### src/rtl/kim_fifo_pkg.sv
// Shared definitions for the kim FIFO write-side and read-side controllers.
package kim_fifo_pkg;

    typedef enum logic {
        StIdle  = 1'b0,
        StBurst = 1'b1
    } arb_state_e;

    localparam int unsigned KimFifoDefaultWidth = 32;

    // Occupancy from pointer pair; caller truncates to LOG2_DEPTH+1 bits.
    function automatic logic [31:0] kim_fifo_level(input logic [31:0] w_ptr,
                                                   input logic [31:0] r_ptr,
                                                   input logic        w_back,
                                                   input logic        r_back,
                                                   input logic [31:0] depth);
        return (w_back == r_back) ? (w_ptr - r_ptr) : (depth - r_ptr + w_ptr);
    endfunction

endpackage

### src/rtl/kim_fifo_wr_arb_if.sv
// Requester and FIFO-memory write-side bus of the kim FIFO write arbiter.
interface kim_fifo_wr_arb_if
    import kim_fifo_pkg::*;
#(
    parameter int unsigned FIFO_DATA_LENGTH = KimFifoDefaultWidth,
    parameter int unsigned FIFO_LOG2_DEPTH  = 2,
    parameter int unsigned NUM_REQ          = 4,
    parameter int unsigned LOG2_REQ         = 2
);
    logic [NUM_REQ-1:0]                  req_valid;
    logic [NUM_REQ-1:0]                  req_last;
    logic [NUM_REQ*FIFO_DATA_LENGTH-1:0] req_data;
    logic [NUM_REQ-1:0]                  req_ready;
    logic                                w_hs;
    logic [FIFO_DATA_LENGTH-1:0]         data_in;
    logic [FIFO_LOG2_DEPTH-1:0]          w_ptr;
    logic [FIFO_LOG2_DEPTH-1:0]          r_ptr;
    logic                                w_back;
    logic                                r_back;
    logic                                full;
    logic                                empty;
    logic [FIFO_LOG2_DEPTH:0]            level;
    logic                                busy;
    logic [LOG2_REQ-1:0]                 owner;

    modport slave (
        input  req_valid, req_last, req_data, w_ptr, r_ptr, w_back, r_back,
        output req_ready, w_hs, data_in, full, empty, level, busy, owner
    );

    modport master (
        output req_valid, req_last, req_data, w_ptr, r_ptr, w_back, r_back,
        input  req_ready, w_hs, data_in, full, empty, level, busy, owner
    );

endinterface

### src/rtl/kim_rr_pick.sv
// Rotating-priority picker: first set request at or above i_rr_ptr, wrapping modulo NUM_REQ.
module kim_rr_pick #(
    parameter int unsigned NUM_REQ  = 4,
    parameter int unsigned LOG2_REQ = 2
) (
    input  logic [NUM_REQ-1:0]  i_req_valid,
    input  logic [LOG2_REQ-1:0] i_rr_ptr,
    output logic                o_found,
    output logic [LOG2_REQ-1:0] o_winner
);

    int unsigned w_idx;

    // Scan from the farthest offset down so the nearest requester wins.
    always_comb begin
        o_found  = 1'b0;
        o_winner = '0;
        w_idx    = 0;
        for (int k = NUM_REQ - 1; k >= 0; k--) begin
            w_idx = (32'(i_rr_ptr) + 32'(k)) % NUM_REQ;
            if (i_req_valid[w_idx]) begin
                o_found  = 1'b1;
                o_winner = LOG2_REQ'(w_idx);
            end
        end
    end

endmodule

### src/rtl/kim_fifo_wr_arb.sv
// Round-robin burst arbiter for the kim FIFO write port.
// Optional per-requester beat counters are enabled by defining FIFO_ARB_STAT_EN.
module kim_fifo_wr_arb
    import kim_fifo_pkg::*;
#(
    parameter int unsigned FIFO_DATA_LENGTH = KimFifoDefaultWidth,
    parameter int unsigned FIFO_DATA_DEPTH  = 4,
    parameter int unsigned FIFO_LOG2_DEPTH  = 2,
    parameter int unsigned NUM_REQ          = 4,
    parameter int unsigned LOG2_REQ         = 2,
    parameter int unsigned MAX_BURST        = 8,
    parameter int unsigned GAP_MAX          = 4
) (
    input  logic                    clk,
    input  logic                    rst_n,
    kim_fifo_wr_arb_if.slave        bus
`ifdef FIFO_ARB_STAT_EN
    ,
    output logic [NUM_REQ*16-1:0]   stat_cnt
`endif
);

    localparam int unsigned BeatW = (MAX_BURST > 1) ? $clog2(MAX_BURST) : 1;
    localparam int unsigned GapW  = (GAP_MAX > 1) ? $clog2(GAP_MAX) : 1;

    arb_state_e          r_state;
    logic [LOG2_REQ-1:0] r_owner;
    logic [LOG2_REQ-1:0] r_rr_ptr;
    logic [BeatW-1:0]    r_beat_cnt;
    logic [GapW-1:0]     r_gap_cnt;

    logic                w_found;
    logic [LOG2_REQ-1:0] w_winner;
    logic [LOG2_REQ-1:0] w_next_rr;
    logic                w_own_valid;
    logic                w_own_last;
    logic                w_full;
    logic                w_whs;
    logic                w_release;

    kim_rr_pick #(
        .NUM_REQ  (NUM_REQ),
        .LOG2_REQ (LOG2_REQ)
    ) u_pick (
        .i_req_valid (bus.req_valid),
        .i_rr_ptr    (r_rr_ptr),
        .o_found     (w_found),
        .o_winner    (w_winner)
    );

    assign w_full      = (bus.w_ptr == bus.r_ptr) && (bus.w_back != bus.r_back);
    assign bus.full    = w_full;
    assign bus.empty   = (bus.w_ptr == bus.r_ptr) && (bus.w_back == bus.r_back);
    assign bus.level   = (FIFO_LOG2_DEPTH + 1)'(kim_fifo_level(32'(bus.w_ptr), 32'(bus.r_ptr),
                                                               bus.w_back, bus.r_back,
                                                               32'(FIFO_DATA_DEPTH)));

    assign w_own_valid = bus.req_valid[r_owner];
    assign w_own_last  = bus.req_last[r_owner];
    assign w_whs       = (r_state == StBurst) && w_own_valid && !w_full;
    assign w_next_rr   = (r_owner == LOG2_REQ'(NUM_REQ - 1)) ? '0 : r_owner + 1'b1;

    // A full-stall with valid high is neither a beat nor a gap.
    assign w_release   = w_whs ? (w_own_last || (r_beat_cnt == BeatW'(MAX_BURST - 1)))
                               : (!w_own_valid && (r_gap_cnt == GapW'(GAP_MAX - 1)));

    assign bus.w_hs    = w_whs;
    assign bus.data_in = bus.req_data[32'(r_owner) * FIFO_DATA_LENGTH +: FIFO_DATA_LENGTH];
    assign bus.busy    = (r_state == StBurst);
    assign bus.owner   = r_owner;

    always_comb begin
        bus.req_ready = '0;
        if (r_state == StBurst) begin
            bus.req_ready[r_owner] = !w_full;
        end
    end

    always_ff @(posedge clk or negedge rst_n) begin
        if (!rst_n) begin
            r_state    <= StIdle;
            r_owner    <= '0;
            r_rr_ptr   <= '0;
            r_beat_cnt <= '0;
            r_gap_cnt  <= '0;
        end else begin
            case (r_state)
                StIdle: begin
                    if (w_found) begin
                        r_owner    <= w_winner;
                        r_beat_cnt <= '0;
                        r_gap_cnt  <= '0;
                        r_state    <= StBurst;
                    end
                end
                StBurst: begin
                    if (w_whs) begin
                        r_beat_cnt <= r_beat_cnt + 1'b1;
                        r_gap_cnt  <= '0;
                    end else if (!w_own_valid) begin
                        r_gap_cnt  <= r_gap_cnt + 1'b1;
                    end
                    if (w_release) begin
                        r_state  <= StIdle;
                        r_rr_ptr <= w_next_rr;
                    end
                end
                default: r_state <= StIdle;
            endcase
        end
    end

`ifdef FIFO_ARB_STAT_EN
    logic [15:0] r_stat [NUM_REQ];

    always_ff @(posedge clk or negedge rst_n) begin
        if (!rst_n) begin
            for (int i = 0; i < NUM_REQ; i++) begin
                r_stat[i] <= '0;
            end
        end else if (w_whs && (r_stat[r_owner] != 16'hFFFF)) begin
            r_stat[r_owner] <= r_stat[r_owner] + 16'd1;
        end
    end

    always_comb begin
        stat_cnt = '0;
        for (int i = 0; i < NUM_REQ; i++) begin
            stat_cnt[i*16 +: 16] = r_stat[i];
        end
    end
`endif

endmodule

### src/flat_wrapper.sv
// flat-port wrapper written by rule: the top's interface ports become plain ports
module kim_fifo_wr_arb_flat import kim_fifo_pkg::*;
#(
    parameter int unsigned FIFO_DATA_LENGTH = KimFifoDefaultWidth,
    parameter int unsigned FIFO_DATA_DEPTH  = 4,
    parameter int unsigned FIFO_LOG2_DEPTH  = 2,
    parameter int unsigned NUM_REQ          = 4,
    parameter int unsigned LOG2_REQ         = 2,
    parameter int unsigned MAX_BURST        = 8,
    parameter int unsigned GAP_MAX          = 4
)
  (clk, rst_n, bus_req_valid, bus_req_last, bus_req_data, bus_w_ptr, bus_r_ptr, bus_w_back, bus_r_back, bus_req_ready, bus_w_hs, bus_data_in, bus_full, bus_empty, bus_level, bus_busy, bus_owner);
  kim_fifo_wr_arb_if #(.FIFO_DATA_LENGTH(FIFO_DATA_LENGTH), .FIFO_LOG2_DEPTH(FIFO_LOG2_DEPTH), .NUM_REQ(NUM_REQ), .LOG2_REQ(LOG2_REQ)) bus_i ();
  input  logic clk;
  input  logic rst_n;
  input wire logic [$bits(bus_i.req_valid)-1:0] bus_req_valid;
  input wire logic [$bits(bus_i.req_last)-1:0] bus_req_last;
  input wire logic [$bits(bus_i.req_data)-1:0] bus_req_data;
  input wire logic [$bits(bus_i.w_ptr)-1:0] bus_w_ptr;
  input wire logic [$bits(bus_i.r_ptr)-1:0] bus_r_ptr;
  input wire logic [$bits(bus_i.w_back)-1:0] bus_w_back;
  input wire logic [$bits(bus_i.r_back)-1:0] bus_r_back;
  output wire logic [$bits(bus_i.req_ready)-1:0] bus_req_ready;
  output wire logic [$bits(bus_i.w_hs)-1:0] bus_w_hs;
  output wire logic [$bits(bus_i.data_in)-1:0] bus_data_in;
  output wire logic [$bits(bus_i.full)-1:0] bus_full;
  output wire logic [$bits(bus_i.empty)-1:0] bus_empty;
  output wire logic [$bits(bus_i.level)-1:0] bus_level;
  output wire logic [$bits(bus_i.busy)-1:0] bus_busy;
  output wire logic [$bits(bus_i.owner)-1:0] bus_owner;
  assign bus_i.req_valid = bus_req_valid;
  assign bus_i.req_last = bus_req_last;
  assign bus_i.req_data = bus_req_data;
  assign bus_i.w_ptr = bus_w_ptr;
  assign bus_i.r_ptr = bus_r_ptr;
  assign bus_i.w_back = bus_w_back;
  assign bus_i.r_back = bus_r_back;
  assign bus_req_ready = bus_i.req_ready;
  assign bus_w_hs = bus_i.w_hs;
  assign bus_data_in = bus_i.data_in;
  assign bus_full = bus_i.full;
  assign bus_empty = bus_i.empty;
  assign bus_level = bus_i.level;
  assign bus_busy = bus_i.busy;
  assign bus_owner = bus_i.owner;
  kim_fifo_wr_arb #(.FIFO_DATA_LENGTH(FIFO_DATA_LENGTH), .FIFO_DATA_DEPTH(FIFO_DATA_DEPTH), .FIFO_LOG2_DEPTH(FIFO_LOG2_DEPTH), .NUM_REQ(NUM_REQ), .LOG2_REQ(LOG2_REQ), .MAX_BURST(MAX_BURST), .GAP_MAX(GAP_MAX)) u_core (.clk(clk), .rst_n(rst_n), .bus(bus_i));
endmodule
### config.mk
export PLATFORM = ihp-sg13g2
export DESIGN_NAME = kim_fifo_wr_arb_flat
export DESIGN_NICKNAME = d
export VERILOG_FILES = /design/src/rtl/kim_fifo_pkg.sv /design/src/rtl/kim_fifo_wr_arb_if.sv /design/src/rtl/kim_rr_pick.sv /design/src/rtl/kim_fifo_wr_arb.sv /design/src/flat_wrapper.sv
export SDC_FILE = /design/constraint.sdc
export NUM_CORES = 1
export LEC_CHECK = 0
export ABC_AREA = 1
export BUFFER_PORTS_ARGS = -buffer_cell sg13g2_buf_2
export CAP_MARGIN = 20
export CELL_PAD_IN_SITES_DETAIL_PLACEMENT = 2
export CELL_PAD_IN_SITES_GLOBAL_PLACEMENT = 2
export CORE_AREA = 22 22 146 149
export CTS_CLUSTER_DIAMETER = 150
export DETAILED_ROUTE_END_ITERATION = 10
export DIE_AREA = 0 0 168 171
export GPL_TIMING_DRIVEN = 0
export PLACE_DENSITY = 0.95
export REMOVE_ABC_BUFFERS = 1
export SLEW_MARGIN = 20
export SYNTH_ARGS = -nofsm -noshare
export SYNTH_HDL_FRONTEND = slang
export SYNTH_HIERARCHICAL = 1
export SYNTH_SLANG_ARGS = --single-unit
export TNS_END_PERCENT = 100
### constraint.sdc
create_clock -name clk -period 2 [get_ports clk]
set_input_delay 0.1 -clock clk [delete_from_list [all_inputs] [get_ports clk]]
set_output_delay 0.1 -clock clk [all_outputs]
set_load 0.05 [all_outputs]
# [After elaboration in Yosys (flattened, before gate mapping)]
# Index checks and enable logic that the tools add are counted.
[classes] add_sub_neg=9 mul=0 div_mod_pow=0 magnitude_cmp=6 eq_ne=9 n_shift=1 n_mux=36 bitwise_logic=2 reduce_logical=13
[ops] operator="$shiftx A128 B8 Y32" n=1
[ops] operator="$mux W2" n=8
[ops] operator="$lt A2 B3 Y1 const B" n=5
[ops] operator="$mux W1" n=14
[ops] operator="$bmux W1 S2" n=6
[ops] operator="$mux W3" n=3
[ops] operator="$reduce_and A2 Y1" n=4
[ops] operator="$add A2 B1 Y2 const B" n=3
[ops] operator="$logic_and A1 B1 Y1" n=6
[ops] operator="$pmux W3 S2" n=1
[ops] operator="$add A2 B2 Y2 const B" n=2
[ops] operator="$and A4 B4 Y4" n=1
[ops] operator="$eq A2 B2 Y1 const B" n=2
[ops] operator="$mux W4" n=1
[ops] operator="$ne A2 B2 Y1 const B" n=2
[ops] operator="$pmux W2 S2" n=1
[ops] operator="$add A3 B1 Y3 const B" n=1
[ops] operator="$add A3 B2 Y3" n=1
[ops] operator="$eq A3 B3 Y1 const B" n=1
[ops] operator="$ne A3 B3 Y1 const B" n=1
[ops] operator="$sub A2 B2 Y3" n=1
[ops] operator="$sub A3 B2 Y3 const A" n=1
[ops] operator="$demux W1 S2" n=1
[ops] operator="$eq A2 B2 Y1" n=1
[ops] operator="other kinds (7)" n=8
[totals] register_bits=10 latchBits=0 mem_bits_rw=0 mem_bits_ro=0 in_bits=144 out_inout_bits=45 word_cells=81 memories=0

# [Depth between registers and ports, before layout]
# Gate-level depths: netlist (run 1).
[depth] word_depth=9 depth_mapped=12 mapped_depth_nobuf=11

# [Modules after synthesis]
# Netlist (run 1), hierarchy kept.
[modules_own_cells] mod="kim_fifo_wr_arb" instances=1 cells_each=209 area_each_um2=2280.1 seq_area_each_um2=489.9
[modules_own_cells] mod="kim_rr_pick" instances=1 cells_each=38 area_each_um2=401.0 seq_area_each_um2=0.0

# [Worst setup path after synthesis (run 1)]
# Ideal clock, no wire load.
[synth_timing] kind="register -> output" from="reg u_core.r_owner[0], in the netlist u_core/bus.owner[0]" to="out bus_req_ready[0]" t_arrival_ns=1.072 required_ns=1.900 path_slack_ns=0.828 stages_incl_launch_ff=5 n_path_buf=2 path_cell_list="dfrbpq_1 nor2_1 buf_4 buf_1 nor2b_1"
[synth_via] elab_chain_cells=6 word_cells_on_any_way=7 cone_classes="2 x order compare; 3 x mux; 1 x bitwise; 1 x reduce/logical"
[synth_rtl] item="start, declared" line="kim_fifo_wr_arb.sv:27" rtl="logic [LOG2_REQ-1:0] r_owner;"
[synth_rtl] item="start signal, assigned" line="kim_fifo_wr_arb.sv:90" rtl="r_owner <= w_winner;"
[synth_rtl] item="$lt A2 B3 Y1 (implied by the code) or $ge A2 B1 Y1 (tied branches)" line="kim_fifo_wr_arb.sv:75" rtl="bus.req_ready[r_owner] = !w_full;"
[synth_rtl] item="$logic_and A1 B1 Y1 (implied by the code)" line="kim_fifo_wr_arb.sv:75"
[synth_rtl] item="$mux W1 (implied by the code)" line="kim_fifo_wr_arb.sv:75"
[synth_rtl] item="$demux W1 S2 (*)" line="kim_fifo_wr_arb.sv:75"
[synth_rtl] item="$and A4 B4 Y4 (no line) (*)"
[synth_rtl] item="$mux W4 (*)" line="kim_fifo_wr_arb.sv:74" rtl="if (r_state == StBurst) begin"
[synth_rtl] item="end, declared" line="flat_wrapper.sv:23" rtl="output wire logic [$bits(bus_i.req_ready)-1:0] bus_req_ready;"
# Every way passes the cells marked *; elsewhere a longest branch is shown, timed or not.

# [Worst setup path after layout (run 1)]
[layout_timing] from="reg u_core.r_owner[0], in the netlist u_core/bus.owner[0]" to="out bus_w_hs"
[layout_via] elab_chain_cells=4
[layout_rtl] item="$bmux W1 S2" line="kim_fifo_wr_arb.sv:58" rtl="assign w_own_valid = bus.req_valid[r_owner];"
[layout_rtl] item="$mux W1 (implied by the code)" line="kim_fifo_wr_arb.sv:58"
[layout_rtl] item="$logic_and A1 B1 Y1 (2 in series)" line="kim_fifo_wr_arb.sv:60" rtl="assign w_whs = (r_state == StBurst) && w_own_valid && !w_full;"
[layout_rtl] item="end, declared" line="flat_wrapper.sv:24" rtl="output wire logic [$bits(bus_i.w_hs)-1:0] bus_w_hs;"
# Every way passes these cells. The select of a mux whose other input is x is not followed.

==> metrics.md, run 1 <==
| Metric | Value |
|---|---|
| Status | `completed` |
| Worst setup path category | `reg -> out` |
| Via count normalized by instance count | `around 5.4` |
| Cell types occupying the most area after synthesis | `sg13g2_a22oi_1 26%, sg13g2_dfrbpq_1 18%, sg13g2_nand2_1 15%` |
| CTS H-Tree Depth | `1` |
| DRC violation count after routing | `0` |
| Hold buffer count at cts | `0` |
| Count of endpoints failing setup in the final report | `0` |
| Top achievable clock speed | `roughly 600 MHz` |
| CTS resizes | `0` |
| Final critical-path setup slack | `roughly 350 ps` |
| Netlist Area Pre-Place | `approximately 2700 um2` |
| Highest ir drop seen on vdd | `between 10000 and 15000 uV` |
| Number of port buffers | `188` |
| TritonCTS sink count | `10` |
| Cell row count | `33` |
| Violation count after the first detailed-routing iteration | `between 100 and 150` |
| Register area | `between 400 and 500 um2` |
| Internal cell power | `~1.3 mW` |
| Share of final-layout standard cells stronger than drive strength 1 | `about half` |
| Clock skew | `1.53 ps` |
| Area growth, synth to finish | `66.7%` |
| Overflow after GRT | `0` |
| Worst hold-check path type | `in -> async` |
| Mean instance size in the synthesized netlist | `approximately 11 um2` |
| Gate count after technology mapping | `247` |
| I/O Pins | `approximately 190` |
| Cell type with the highest aggregate area in the netlist | `sg13g2_a22oi_1` |
| Fin. max-slew vios | `0` |
| Critical Path Fanout Max | `8` |
| Number of antenna violations at the first check in global routing | `0` |
| Antenna-violating nets left | `0` |
| Relative slew margins | `90.4%` |
| All-layer global routing usage | `~7.0%` |
| Hold Vio Cnt, Final | `0` |
| Clock transition time at the flip-flop clock pins of the worst setup and hold paths | `roughly 40 ps` |
| Commonest cells in the synthesized netlist | `65 x sg13g2_a22oi_1, 56 x sg13g2_nand2_1, 21 x sg13g2_nor2_1` |
| Max cap viols | `0` |
| Drt wl/cell | `approximately 36 um` |
| Total length of routed Metal3 wires | `~7000 um` |
| TritonCTS clock tree | `done` |
| Register bit total from synthesis | `10` |
| Worst skew pair latency | `170 ps` |
| Critical Path Slowest Stage Cell | `sg13g2_dfrbpq_1` |
| Topmost layer with routed signal wires | `Metal4` |
| Area of the die | `between 20000 and 30000 um2` |
| Maximum number of pins on one net before global-route repair | `9` |
| Length in cells of the worst reg-to-reg path | `12` |
| Global-route wire length before repair | `roughly 22000 um` |
| Gpl congestion | `0.647` |
| Leakage dissipation | `between 600 and 700 nW` |
| Area fraction of the dominant cell type after synthesis | `between 20% and 30%` |
| Detailed placer's ending HPWL | `14500 um` |
| Placed Cells incl. Taps | `~450` |
| Top-count cell post-synth | `sg13g2_a22oi_1` |
| Number of inserted diodes | `0` |
| Portion of total power attributed to combinational logic | `between 80% and 90%` |
| Sequential share of power | `14.1%` |
| Setup repair bufs after CTS | `0` |
| Wire length on Metal2 | `8980 um` |
| CP Data Required Time | `1900 ps` |
| R2R setup slack | `~420 ps` |
| Yosys cell types | `21` |
| # nets final | `596` |
| Data arrival time of the critical path | `between 1500 and 2000 ps` |
| Router iterations before antenna repair | `4` |
| Switching part of the total power | `a little over three fifths` |
| Tap cell count | `0` |
| Die boundary width | `168 um` |
| Via count of the first global-routing pass | `2584` |
| Routed WL | `16000 um` |
| Startpoint of the worst register-to-register path | `u_core/bus.owner[0]$_DFFE_PN0P_` |
| Number of inserted filler cells in the final layout | `approximately 1200` |
| Power density relative to cell area | `around 750 nW/um2` |
| Post-route non-filler standard cell count | `450` |
| CTS Buffer Depth | `2` |
| Seq/Total Area, Yosys | `between 10% and 20%` |
| Startpoint type of the worst setup path | `flop` |
| Unrepaired setup endpoints after global routing | `no` |
| Ordered list of cells on the worst path | `nand2_1, inv_2, buf_1, buf_1, a21oi_1, nand2_1, nand2_2, inv_1, buf_2` |
| Detailed-route via count | `about 2500` |
| Combined area of the multi-input logic cells | `slightly below 2000 um2` |
| Crit. End Element | `output pin` |
| Prevailing post-synth register cell | `sg13g2_dfrbpq_1` |
| Largest stage delay on the critical path | `between 200 and 250 ps` |
| Die extent in y | `roughly 170 um` |
| Placeable core area | `about 15000 um2` |
| Final min period | `roughly 1700 ps` |
| Share of the cycle needed by the critical path after routing | `slightly above 80%` |
| Total clock buffers created by CTS | `3` |
| Starting Density | `roughly 17%` |
| Switching power | `2.08 mW` |
| Warning count from the yosys run | `5` |
| Worst flop-to-flop path endpoint | `u_core/r_beat_cnt[1]$_DFFE_PN0P_` |
| Max-fanout violation count | `0` |
| Clock power frac | `about 3.0%` |
| CTS Root Buffer Type | `sg13g2_buf_4` |
| Setup WS pre-CTS | `between 300 and 400 ps` |
| Metal4 routed wirelength | `between 100 and 150 um` |
| Actual transition at the worst max-transition pin | `239 ps` |
[worst max-delay path: cells and delay by family (launching register included)]
kind            cells  cell delay (ps)
simple gates        3              380
buf+inv             5              650
flops               1              240
compound gates      1              110
[registers in the layout, summed over array words and instances, names as in the netlist]
signal / count
u_core/r_rr_ptr: 2
u_core/r_beat_cnt: 3
u_core/bus.owner: 2
u_core/bus.busy: 1
u_core/r_gap_cnt: 2
[final cells by class]
cell class	instances	share of cell area [%]
multi-input combinational	204	43.1
inverter	18	2.43
timing repair buffer	215	42.5
clock buffer	3	0.973
sequential	10	10.9
[routing by layer]
layer	track usage [%]	vias to the layer above
Metal1	-	1287
Metal2	18.4	1138
Metal3	10.8	25
Metal4	0	0
Metal5	0	-
[through the flow]
stage | hold slack [ps] | setup TNS, ps | power (mW) | instance area [um2] | util [%]
after global routing | 115 | 0 | 3.56 | 4470 | 29.0
final | 120 | 0 | 3.33 | 4470 | 29.0
after detailed placement | 294 | 0 | 3.25 | 4430 | 28.7
after floorplan | 197 | 0 | 2.24 | 2530 | -
after CTS | 119 | 0 | 3.36 | 4470 | 29.0
after global placement | 289 | -7380 | 3.05 | 4230 | 27.4
[worst max-delay path by stage]
stage / from / endpoint / slack, ps / depth (start not counted)
after floorplan: u_core/bus.owner[0]$_DFFE_PN0P_ / u_core/r_rr_ptr[0]$_DFFE_PN0P_ / 210 / 8
after global placement: u_core/bus.owner[0]$_DFFE_PN0P_ / u_core/r_rr_ptr[0]$_DFFE_PN0P_ / -400 / 8
after detailed placement: u_core/bus.owner[0]$_DFFE_PN0P_ / u_core/r_beat_cnt[1]$_DFFE_PN0P_ / 380 / 12
after CTS: u_core/bus.owner[0]$_DFFE_PN0P_ / bus_w_hs / 280 / 9
after global routing: u_core/bus.owner[0]$_DFFE_PN0P_ / bus_w_hs / 170 / 9
final: u_core/bus.owner[0]$_DFFE_PN0P_ / bus_w_hs / 350 / 9
[power groups by stage]
stage / Combinational, mW / Clock [mW] / Sequential [mW]
6_report: 2.77 / 0.0988 / 0.470
5_1_grt: 2.98 / 0.106 / 0.479
4_1_cts: 2.79 / 0.0993 / 0.472
3_5_place_dp: 2.78 / 0 / 0.473
3_3_place_gp: 2.56 / 0 / 0.488
2_1_floorplan: 1.72 / 0 / 0.518
[cell usage in the layout (no fill, tap or decap), drive strengths merged]
cell type / synthesis / layout
nor2b: 8 / 8
nand2: 68 / 68
buf: 15 / 218
dfrbpq: 10 / 10
a21oi: 9 / 9
nand2b: 2 / 2
nand3: 8 / 8
nor2: 27 / 27
xnor2: 4 / 4
o21ai: 7 / 7
nor3: 2 / 2
inv: 18 / 18
a22oi: 65 / 65
xor2: 4 / 4
[kinds of logic (layout without fill, tap and decap cells)]
logic type / Yosys count / in the layout / share of synthesized area (%)
compound gates: 81 / 81 / 31.7
xor+xnor: 8 / 8 / 4.33
buf+inv: 33 / 236 / 9.81
flops: 10 / 10 / 18.3
simple gates: 115 / 115 / 35.9
No activity file was read; power rests on OpenSTA's default activity.
==> run 2: changes to the inputs <==
CORE_AREA = 22 22 157 160   (was 22 22 146 149)
DIE_AREA = 0 0 179 182   (was 0 0 168 171)
PLACE_DENSITY = 0.87   (was 0.95)
clock period = 1.5 ns   (was 2 ns; I/O delays follow)
==> run 2 against run 1 <==
  * Utilization shrank 4.5 points
  * Highest routed layer unchanged
  * Sequential power grew 35%
  * Clock power grew 35%
  * Clock-buffer cell count is the same
  * First-iteration DRC count grew 4.4%
==> metrics.md, run 2 (synthesis gave the netlist of run 1 again) <==
| Metric | Value |
|---|---|
| Die boundary width | `179 um (was 168 um)` |
| Startpoint type of the worst setup path | `flop (unchanged)` |
| Cell row count | `36 (was 33)` |
| Starting Density | `14.6% (was 17.4%)` |
| Switching power | `2.82 mW (was 2.08 mW)` |
| Crit. End Element | `flop (was output pin)` |
| Area growth, synth to finish | `67.6% (was 66.7%)` |
| R2R setup slack | `140 ps (was 420 ps)` |
| TritonCTS clock tree | `done (unchanged)` |
| Highest ir drop seen on vdd | `15700 uV (was 11300 uV)` |
| Status | `completed (unchanged)` |
| Violation count after the first detailed-routing iteration | `118 (was 113)` |
| Length in cells of the worst reg-to-reg path | `11 (was 12)` |
| Post-route non-filler standard cell count | `447 (was 450)` |
| Minimum hold slack | `83.7 ps (was 120 ps)` |
| Max cap viols | `0 (unchanged)` |
| Total length of routed Metal3 wires | `7350 um (was 6940 um)` |
| Wire length on Metal2 | `9020 um (was 8980 um)` |
| Portion of total power attributed to combinational logic | `83.0% (about the same)` |
| Clock power frac | `2.9% (was 3.0%)` |
| Switching part of the total power | `62.3% (was 62.5%)` |
| Via count of the first global-routing pass | `2668 (was 2584)` |
| Fin. max-slew vios | `0 (unchanged)` |
| Final min period | `around 1400 ps` |
| Metal4 routed wirelength | `333 um (was 126 um)` |
| Number of inserted filler cells in the final layout | `1458 (was 1209)` |
| Overflow after GRT | `0 (unchanged)` |
| Tap cell count | `0 (unchanged)` |
| Number of antenna violations at the first check in global routing | `0 (unchanged)` |
| Die extent in y | `182 um (was 171 um)` |
| Placeable core area | `18400 um2 (was 15400 um2)` |
| Post-route total power | `4.52 mW (was 3.33 mW)` |
| Most frequent cells in the layout | `197 x sg13g2_buf_2, 65 x sg13g2_a22oi_1, 52 x sg13g2_nand2_1 (was 188 x sg13g2_buf_2, 65 x sg13g2_a22oi_1, 56 x sg13g2_nand2_1)` |
| CTS Buffer Depth | `2 (unchanged)` |
| Max-fanout violation count | `0 (unchanged)` |
| Most common library cell in the layout ignoring fill and taps | `sg13g2_buf_2 (unchanged)` |
| Antenna-violating nets left | `0 (unchanged)` |
| Data arrival time of the critical path | `1410 ps (was 1550 ps)` |
| Power density relative to cell area | `1010 nW/um2 (was 745 nW/um2)` |
| Critical Path Fanout Max | `8 (unchanged)` |
| Gpl congestion | `0.585 (was 0.647)` |
| Setup repair bufs after CTS | `0 (unchanged)` |
| Largest stage delay on the critical path | `240 ps (about the same)` |
| Worst setup path category | `reg -> reg (was reg -> out)` |
| Count of endpoints failing setup in the final report | `0 (unchanged)` |
| Internal cell power | `1.70 mW (was 1.25 mW)` |
| Placed Cells incl. Taps | `445 (was 447)` |
| Startpoint of the worst register-to-register path | `u_core/r_rr_ptr[0]$_DFFE_PN0P_ (was u_core/bus.owner[0]$_DFFE_PN0P_)` |
| Top achievable clock speed | `around 730 MHz` |
| Share of final-layout standard cells stronger than drive strength 1 | `52.6% (was 48.4%)` |
| Critical Path Slowest Stage Cell | `sg13g2_dfrbpq_1 (unchanged)` |
| Number of inserted diodes | `0 (unchanged)` |
| DRC violation count after routing | `0 (unchanged)` |
| Worst setup path end | `u_core/r_beat_cnt[1]$_DFFE_PN0P_ (was bus_w_hs)` |
| Maximum number of pins on one net before global-route repair | `9 (unchanged)` |
| Leakage dissipation | `867 nW (was 691 nW)` |
| Via count normalized by instance count | `5.61 (was 5.44)` |
| Worst skew pair latency | `170 ps (about the same)` |
| Hold Vio Cnt, Final | `0 (unchanged)` |
| Reg with most FFs | `u_core/r_beat_cnt (unchanged)` |
| All-layer global routing usage | `6.38% (was 7.04%)` |
| Drt wl/cell | `37.4 um (was 35.7 um)` |
| Unrepaired setup endpoints after global routing | `no (unchanged)` |
| CTS H-Tree Depth | `1 (unchanged)` |
| I/O Pins | `189 (unchanged)` |
| Number of port buffers | `188 (unchanged)` |
| Worst flop-to-flop path endpoint | `u_core/r_beat_cnt[1]$_DFFE_PN0P_ (unchanged)` |
| Start point of the critical path | `u_core/r_rr_ptr[0]$_DFFE_PN0P_ (was u_core/bus.owner[0]$_DFFE_PN0P_)` |
| Actual transition at the worst max-transition pin | `245 ps (was 239 ps)` |
| Routed WL | `16700 um (was 16000 um)` |
| Largest register FFs | `3 (unchanged)` |
| Area of the die | `32600 um2 (was 28700 um2)` |
| CTS Root Buffer Type | `sg13g2_buf_4 (unchanged)` |
| Setup_tns | `0 ps (unchanged)` |
| Global-route wire length before repair | `22800 um (was 21900 um)` |
| Total clock buffers created by CTS | `3 (unchanged)` |
| Sequential share of power | `14.1% (about the same)` |
| Detailed placer's ending HPWL | `15000 um (was 14500 um)` |
| Router iterations before antenna repair | `4 (unchanged)` |
| Detailed-route via count | `2509 (was 2450)` |
| Clock skew | `4.19 ps (was 1.53 ps)` |
| Worst hold-check path type | `in -> async (unchanged)` |
| # nets final | `593 (was 596)` |
| CP Data Required Time | `1550 ps (was 1900 ps)` |
| Relative slew margins | `90.2% (was 90.4%)` |
| TritonCTS sink count | `10 (unchanged)` |
| Ordered list of cells on the worst path | `buf_1, nor2_2, nor2_1, nor2_1, nand2_1, nand2_2, nand2_2, inv_2, nor2_2, nor2_1, nor2_1 (was nand2_1, inv_2, buf_1, buf_1, a21oi_1, nand2_1, nand2_2, inv_1, buf_2)` |
| Clock transition time at the flip-flop clock pins of the worst setup and hold paths | `40 ps (about the same)` |
| Most used cell, CP | `sg13g2_nor2_1` |
| Share of the cycle needed by the critical path after routing | `90.9%` |
-- run 2: cell types whose count changed in the layout (fill, tap and decap cells not counted) --
cell and delta:
sg13g2_nand2_2 +4, sg13g2_inv_1 -1, sg13g2_nand2_1 -4, sg13g2_inv_2 +1, sg13g2_buf_2 +9, sg13g2_dfrbpq_1 -1, sg13g2_nor2_2 +1, sg13g2_buf_4 +1
sg13g2_dfrbpq_2 +1, sg13g2_buf_1 -13, sg13g2_nor2_1 -1
-- run 2: stage by stage --
step	worst slack [ps]	utilization (%)	instance area [um2]
after floorplan	-290	-	2530
after global placement	-921	23.1	4230
final	137	24.5	4500
after global routing	1.33	24.5	4500
after CTS	4.30	24.4	4470
after detailed placement	-151	24.1	4420
-- run 2: area by class of cell --
type                    instances  area [um2]  area share, %
clock buffers                   3        43.5          0.968
inverters                      18         111           2.46
multi-input cells             204        1950           43.3
flip-flops and latches         10         492           10.9
repair buffers                212        1900           42.3
-- run 2: repair_timing --
item / CTS / global route
resized for setup: 8 / 10
endpoints found under the setup margin: 24 / 24
hold buffers: 0 / 0
-- run 2: metal layers --
layer   vias up  GRT usage, %  part of all wire, %
Metal2     1194          16.8                   54
Metal5        -             0                    0
Metal1     1281             -                    -
Metal4        0         0.179                  2.0
Metal3       34          9.30                   44
-- run 2: critical path, delay by kind of cell, from the launching register on --
family        cells  cell delay [ps]
buf+inv           2              260
flops             1              240
simple gates      9              720
-- run 2: worst min path at each step --
stage,end,from
floorplan,u_core/bus.busy$_DFF_PN0_,rst_n
global placement,u_core/r_beat_cnt[2]$_DFFE_PN0P_,u_core/r_beat_cnt[2]$_DFFE_PN0P_
detailed placement,u_core/r_rr_ptr[0]$_DFFE_PN0P_,rst_n
CTS,u_core/r_rr_ptr[0]$_DFFE_PN0P_,rst_n
global route,u_core/r_rr_ptr[0]$_DFFE_PN0P_,rst_n
finish,u_core/r_rr_ptr[0]$_DFFE_PN0P_,rst_n
-- run 2: power groups by stage --
| stage | Clock [mW] | Sequential (mW) | Combinational (mW) |
|---|---|---|---|
| final | 0.133 | 0.636 | 3.75 |
| after global routing | 0.146 | 0.648 | 4.03 |
| after CTS | 0.135 | 0.633 | 3.77 |
| after detailed placement | 0 | 0.635 | 3.74 |
| after global placement | 0 | 0.654 | 3.43 |
| after floorplan | 0 | 0.690 | 2.29 |
==> run 3: changes to the inputs <==
ABC_AREA = not set   (was 1)
CORE_AREA = 22 22 143 146   (was 22 22 157 160)
DIE_AREA = 0 0 165 168   (was 0 0 179 182)
PLACE_DENSITY = 0.91   (was 0.87)
SYNTH_HIERARCHICAL = not set   (was 1)
==> run 3 against run 2 <==
  * First-iteration DRC count fell by 43%
  * Design area fell by 1.5%
  * Maximum frequency fell by 2.3%
  * Sequential power fell by 4.2%
  * Final cell count fell by 27%
  * Area after synthesis fell by 3.7%
  * Global-route usage rose by 0.28 points
  * Clock-buffer cell count did not move
  * Via count fell by 25%
  * Wire length fell by 14%
  * Die area fell by 15%
  * Non-clock buffer count fell by 5
==> metrics.md, run 3 <==
| Metric | Value |
|---|---|
| Status | `completed (unchanged)` |
| Clock transition time at the flip-flop clock pins of the worst setup and hold paths | `40 ps (about the same)` |
| I/O Pins | `189 (unchanged)` |
| Crit. End Element | `output pin (was flop)` |
| Drt wl/cell | `43.8 um (was 37.4 um)` |
| Top achievable clock speed | `717 MHz (was 734 MHz)` |
| Ordered list of cells on the worst path | `buf_8, buf_4, buf_4, mux4_1, buf_2 (was buf_1, nor2_2, nor2_1, nor2_1, nand2_1, nand2_2, nand2_2, inv_2, nor2_2, nor2_1, nor2_1)` |
| Prevailing post-synth register cell | `sg13g2_dfrbpq_1 (unchanged)` |
| Most common library cell in the layout ignoring fill and taps | `sg13g2_buf_2 (unchanged)` |
| Number of inserted diodes | `0 (unchanged)` |
| Max-fanout violation count | `0 (unchanged)` |
| Register bit total from synthesis | `10 (unchanged)` |
| Global-route wire length before repair | `19200 um (was 22800 um)` |
| TritonCTS sink count | `10 (unchanged)` |
| Die boundary width | `165 um (was 179 um)` |
| Cell type with the highest aggregate area in the netlist | `sg13g2_mux4_1 (was sg13g2_a22oi_1)` |
| Switching power | `1.81 mW (was 2.82 mW)` |
| TritonCTS clock tree | `done (unchanged)` |
| Gpl congestion | `0.666 (was 0.585)` |
| Mean instance size in the synthesized netlist | `20.3 um2 (was 10.9 um2)` |
| Count of endpoints failing setup in the final report | `0 (unchanged)` |
| Violation count after the first detailed-routing iteration | `67 (was 118)` |
| Utilization after layout | `30.4% (was 24.5%)` |
| Worst setup path category | `reg -> out (was reg -> reg)` |
| CTS Root Buffer Type | `sg13g2_buf_4 (unchanged)` |
| Power density relative to cell area | `838 nW/um2 (was 1010 nW/um2)` |
| Length in cells of the worst reg-to-reg path | `7 (was 11)` |
| CTS H-Tree Depth | `1 (unchanged)` |
| Post-route total power | `3.72 mW (was 4.52 mW)` |
| Area growth, synth to finish | `71.6% (was 67.6%)` |
| Setup_tns | `0 ps (unchanged)` |
| Final critical-path setup slack | `106 ps (was 137 ps)` |
| Seq/Total Area, Yosys | `19.0% (was 18.3%)` |
| Commonest cells in the synthesized netlist | `34 x sg13g2_mux4_1, 10 x sg13g2_dfrbpq_1, 10 x sg13g2_o21ai_1 (was 65 x sg13g2_a22oi_1, 56 x sg13g2_nand2_1, 21 x sg13g2_nor2_1)` |
| Sequential share of power | `16.4% (was 14.1%)` |
| Warning count from the yosys run | `1 (was 5)` |
| Routed WL | `14400 um (was 16700 um)` |
| Reg with most FFs | `u_core.r_beat_cnt (was u_core/r_beat_cnt)` |
| Yosys cell types | `29 (was 21)` |
| Share of final-layout standard cells stronger than drive strength 1 | `61.6% (was 52.6%)` |
| Worst hold-check path type | `in -> async (unchanged)` |
| Delay-heaviest family, CP | `buffers and inverters (was simple AND/OR/NAND/NOR gates)` |
| Startpoint type of the worst setup path | `flop (unchanged)` |
| Placeable core area | `14600 um2 (was 18400 um2)` |
| Most frequent cells in the layout | `192 x sg13g2_buf_2, 34 x sg13g2_mux4_1, 11 x sg13g2_buf_1 (was 197 x sg13g2_buf_2, 65 x sg13g2_a22oi_1, 52 x sg13g2_nand2_1)` |
| Cell row count | `32 (was 36)` |
| Internal cell power | `1.90 mW (was 1.70 mW)` |
| Area of the die | `27700 um2 (was 32600 um2)` |
| Tap cell count | `0 (unchanged)` |
| Worst flop-to-flop path endpoint | `u_core.r_rr_ptr[0]$_DFFE_PN0P_ (was u_core/r_beat_cnt[1]$_DFFE_PN0P_)` |
| Relative slew margins | `76.9% (was 90.2%)` |
| Leakage dissipation | `652 nW (was 867 nW)` |
| Final min period | `1390 ps (was 1360 ps)` |
| Setup WS pre-CTS | `-550 ps (was -151 ps)` |
| Worst skew pair latency | `170 ps (about the same)` |
| Highest ir drop seen on vdd | `8310 uV (was 15700 uV)` |
| Gate count after technology mapping | `127 (was 247)` |
| Cell types occupying the most area after synthesis | `sg13g2_mux4_1 50%, sg13g2_dfrbpq_1 19%, sg13g2_o21ai_1 3.5% (was sg13g2_a22oi_1 26%, sg13g2_dfrbpq_1 18%, sg13g2_nand2_1 15%)` |
| Detailed placer's ending HPWL | `12900 um (was 15000 um)` |
| Die extent in y | `168 um (was 182 um)` |
| # nets final | `474 (was 593)` |
| Maximum number of pins on one net before global-route repair | `9 (unchanged)` |
| Router iterations before antenna repair | `4 (unchanged)` |
| All-layer global routing usage | `6.66% (was 6.38%)` |
| Largest stage delay on the critical path | `260 ps (was 240 ps)` |
| Starting Density | `17.7% (was 14.6%)` |
| Hold Vio Cnt, Final | `0 (unchanged)` |
| CTS Buffer Depth | `2 (unchanged)` |
| Clock skew | `0.971 ps (was 4.19 ps)` |
| Detailed-route via count | `1886 (was 2509)` |
| Total clock buffers created by CTS | `3 (unchanged)` |
| Via count normalized by instance count | `5.75 (was 5.61)` |
| R2R setup slack | `120 ps (was 140 ps)` |
| Portion of total power attributed to combinational logic | `80.1% (was 83.0%)` |
| Netlist Area Pre-Place | `2580 um2 (was 2680 um2)` |
| Number of port buffers | `188 (unchanged)` |
| CP Data Required Time | `1420 ps (was 1550 ps)` |
| Data arrival time of the critical path | `1320 ps (was 1410 ps)` |
| Share of the cycle needed by the critical path after routing | `93.0% (was 90.9%)` |
| DRC violation count after routing | `0 (unchanged)` |
| Fin. max-slew vios | `0 (unchanged)` |
| Unrepaired setup endpoints after global routing | `no (unchanged)` |
| Number of antenna violations at the first check in global routing | `0 (unchanged)` |
| Startpoint of the worst register-to-register path | `u_core.bus.owner[0]$_DFFE_PN0P_ (was u_core/r_rr_ptr[0]$_DFFE_PN0P_)` |
| Antenna-violating nets left | `0 (unchanged)` |
| Largest register FFs | `3 (unchanged)` |
| Top-count cell post-synth | `sg13g2_mux4_1 (was sg13g2_a22oi_1)` |
| Via count of the first global-routing pass | `2091 (was 2668)` |
| Area fraction of the dominant cell type after synthesis | `50.1% (was 26.3%)` |
| Overflow after GRT | `0 (unchanged)` |
| Clock power frac | `3.5% (was 2.9%)` |
| Switching part of the total power | `48.8% (was 62.3%)` |
| Total buffers and inverters traversed by the critical path | `4 (was 2)` |
| Critical Path Fanout Max | `8 (unchanged)` |
| Max cap viols | `0 (unchanged)` |
| Critical Path Slowest Stage Cell | `sg13g2_mux4_1 (was sg13g2_dfrbpq_1)` |
| Most used cell, CP | `sg13g2_buf_4 (was sg13g2_nor2_1)` |
| Actual transition at the worst max-transition pin | `579 ps (was 245 ps)` |
run 3: cell types whose count changed after synthesis, sizes merged, moves of 3 or more:
cell,delta
a22oi,-64
nand2,-60
mux4,+34
nor2,-22
inv,-10
buf,-6
nor2b,-4
nand3,-3
nor3,+3
o21ai,+3
run 3: worst max-delay path by stage:
stage / from / to / slack (ps) / cells after the start
2_1_floorplan: u_core.bus.owner[1]$_DFFE_PN0P_ / u_core.r_rr_ptr[1]$_DFFE_PN0P_ / -710 / 5
3_3_place_gp: u_core.bus.owner[1]$_DFFE_PN0P_ / u_core.r_rr_ptr[0]$_DFFE_PN0P_ / -910 / 5
3_5_place_dp: u_core.bus.owner[1]$_DFFE_PN0P_ / bus_data_in[15] / -550 / 6
4_1_cts: u_core.bus.owner[0]$_DFFE_PN0P_ / bus_data_in[15] / 3 / 6
5_1_grt: u_core.bus.owner[0]$_DFFE_PN0P_ / u_core.r_beat_cnt[1]$_DFFE_PN0P_ / 30 / 8
6_report: u_core.bus.owner[1]$_DFFE_PN0P_ / bus_data_in[11] / 110 / 5
run 3: metal layers:
metal | routed length (um) | part of all wire (%) | GRT usage [%]
Metal2 | 7710 | 54 | 16.0
Metal3 | 6570 | 46 | 11.1
Metal4 | 83 | 0.58 | 0
Metal5 | 0 | 0 | 0
run 3: logic make-up (layout without fill, tap and decap cells):
logic type      after synthesis  in the layout  share of synthesized area (%)
compound gates               21             21                           7.79
xor+xnor                      6              6                           3.37
buf+inv                      17            218                           5.41
flops                        10             10                           19.0
mux                          36             36                           51.5
simple gates                 37             37                           12.9
run 3: metrics by stage:
stage,hold slack [ps],area [um2],std cells
finish,103,4430,328
global route,103,4430,328
CTS,99.8,4410,327
detailed placement,276,4320,323
global placement,268,4190,306
floorplan,172,2490,118
run 3: final cells by class:
type | instances | area (um2)
clock buffer | 3 | 43.5
inverter | 8 | 45.4
multi-input combinational | 100 | 1950
fill | 1061 | 10100
timing repair buffer | 207 | 1900
sequential | 10 | 492
run 3: worst reg2reg max path: cells and delay by family, from the launching register on:
family	cells	stage delay [ps]
flops	1	180
simple gates	1	60
compound gates	1	160
mux	2	490
buf+inv	3	390
run 3: power by group through the flow:
stage / sequential (mW) / clock (mW) / combinational, mW
2_1_floorplan: 0.858 / 0 / 1.98
3_3_place_gp: 0.890 / 0 / 2.69
3_5_place_dp: 0.595 / 0 / 2.94
4_1_cts: 0.608 / 0.136 / 2.97
5_1_grt: 0.621 / 0.146 / 3.10
6_report: 0.609 / 0.131 / 2.98
run 3: repair_timing:
item,4_1_cts,5_1_grt
gates cloned,0,0
setup buffers,2,1
gates resized for setup,11,4
endpoints found under the setup margin,28,12
endpoints found under the hold margin,0,0
hold buffers,0,0
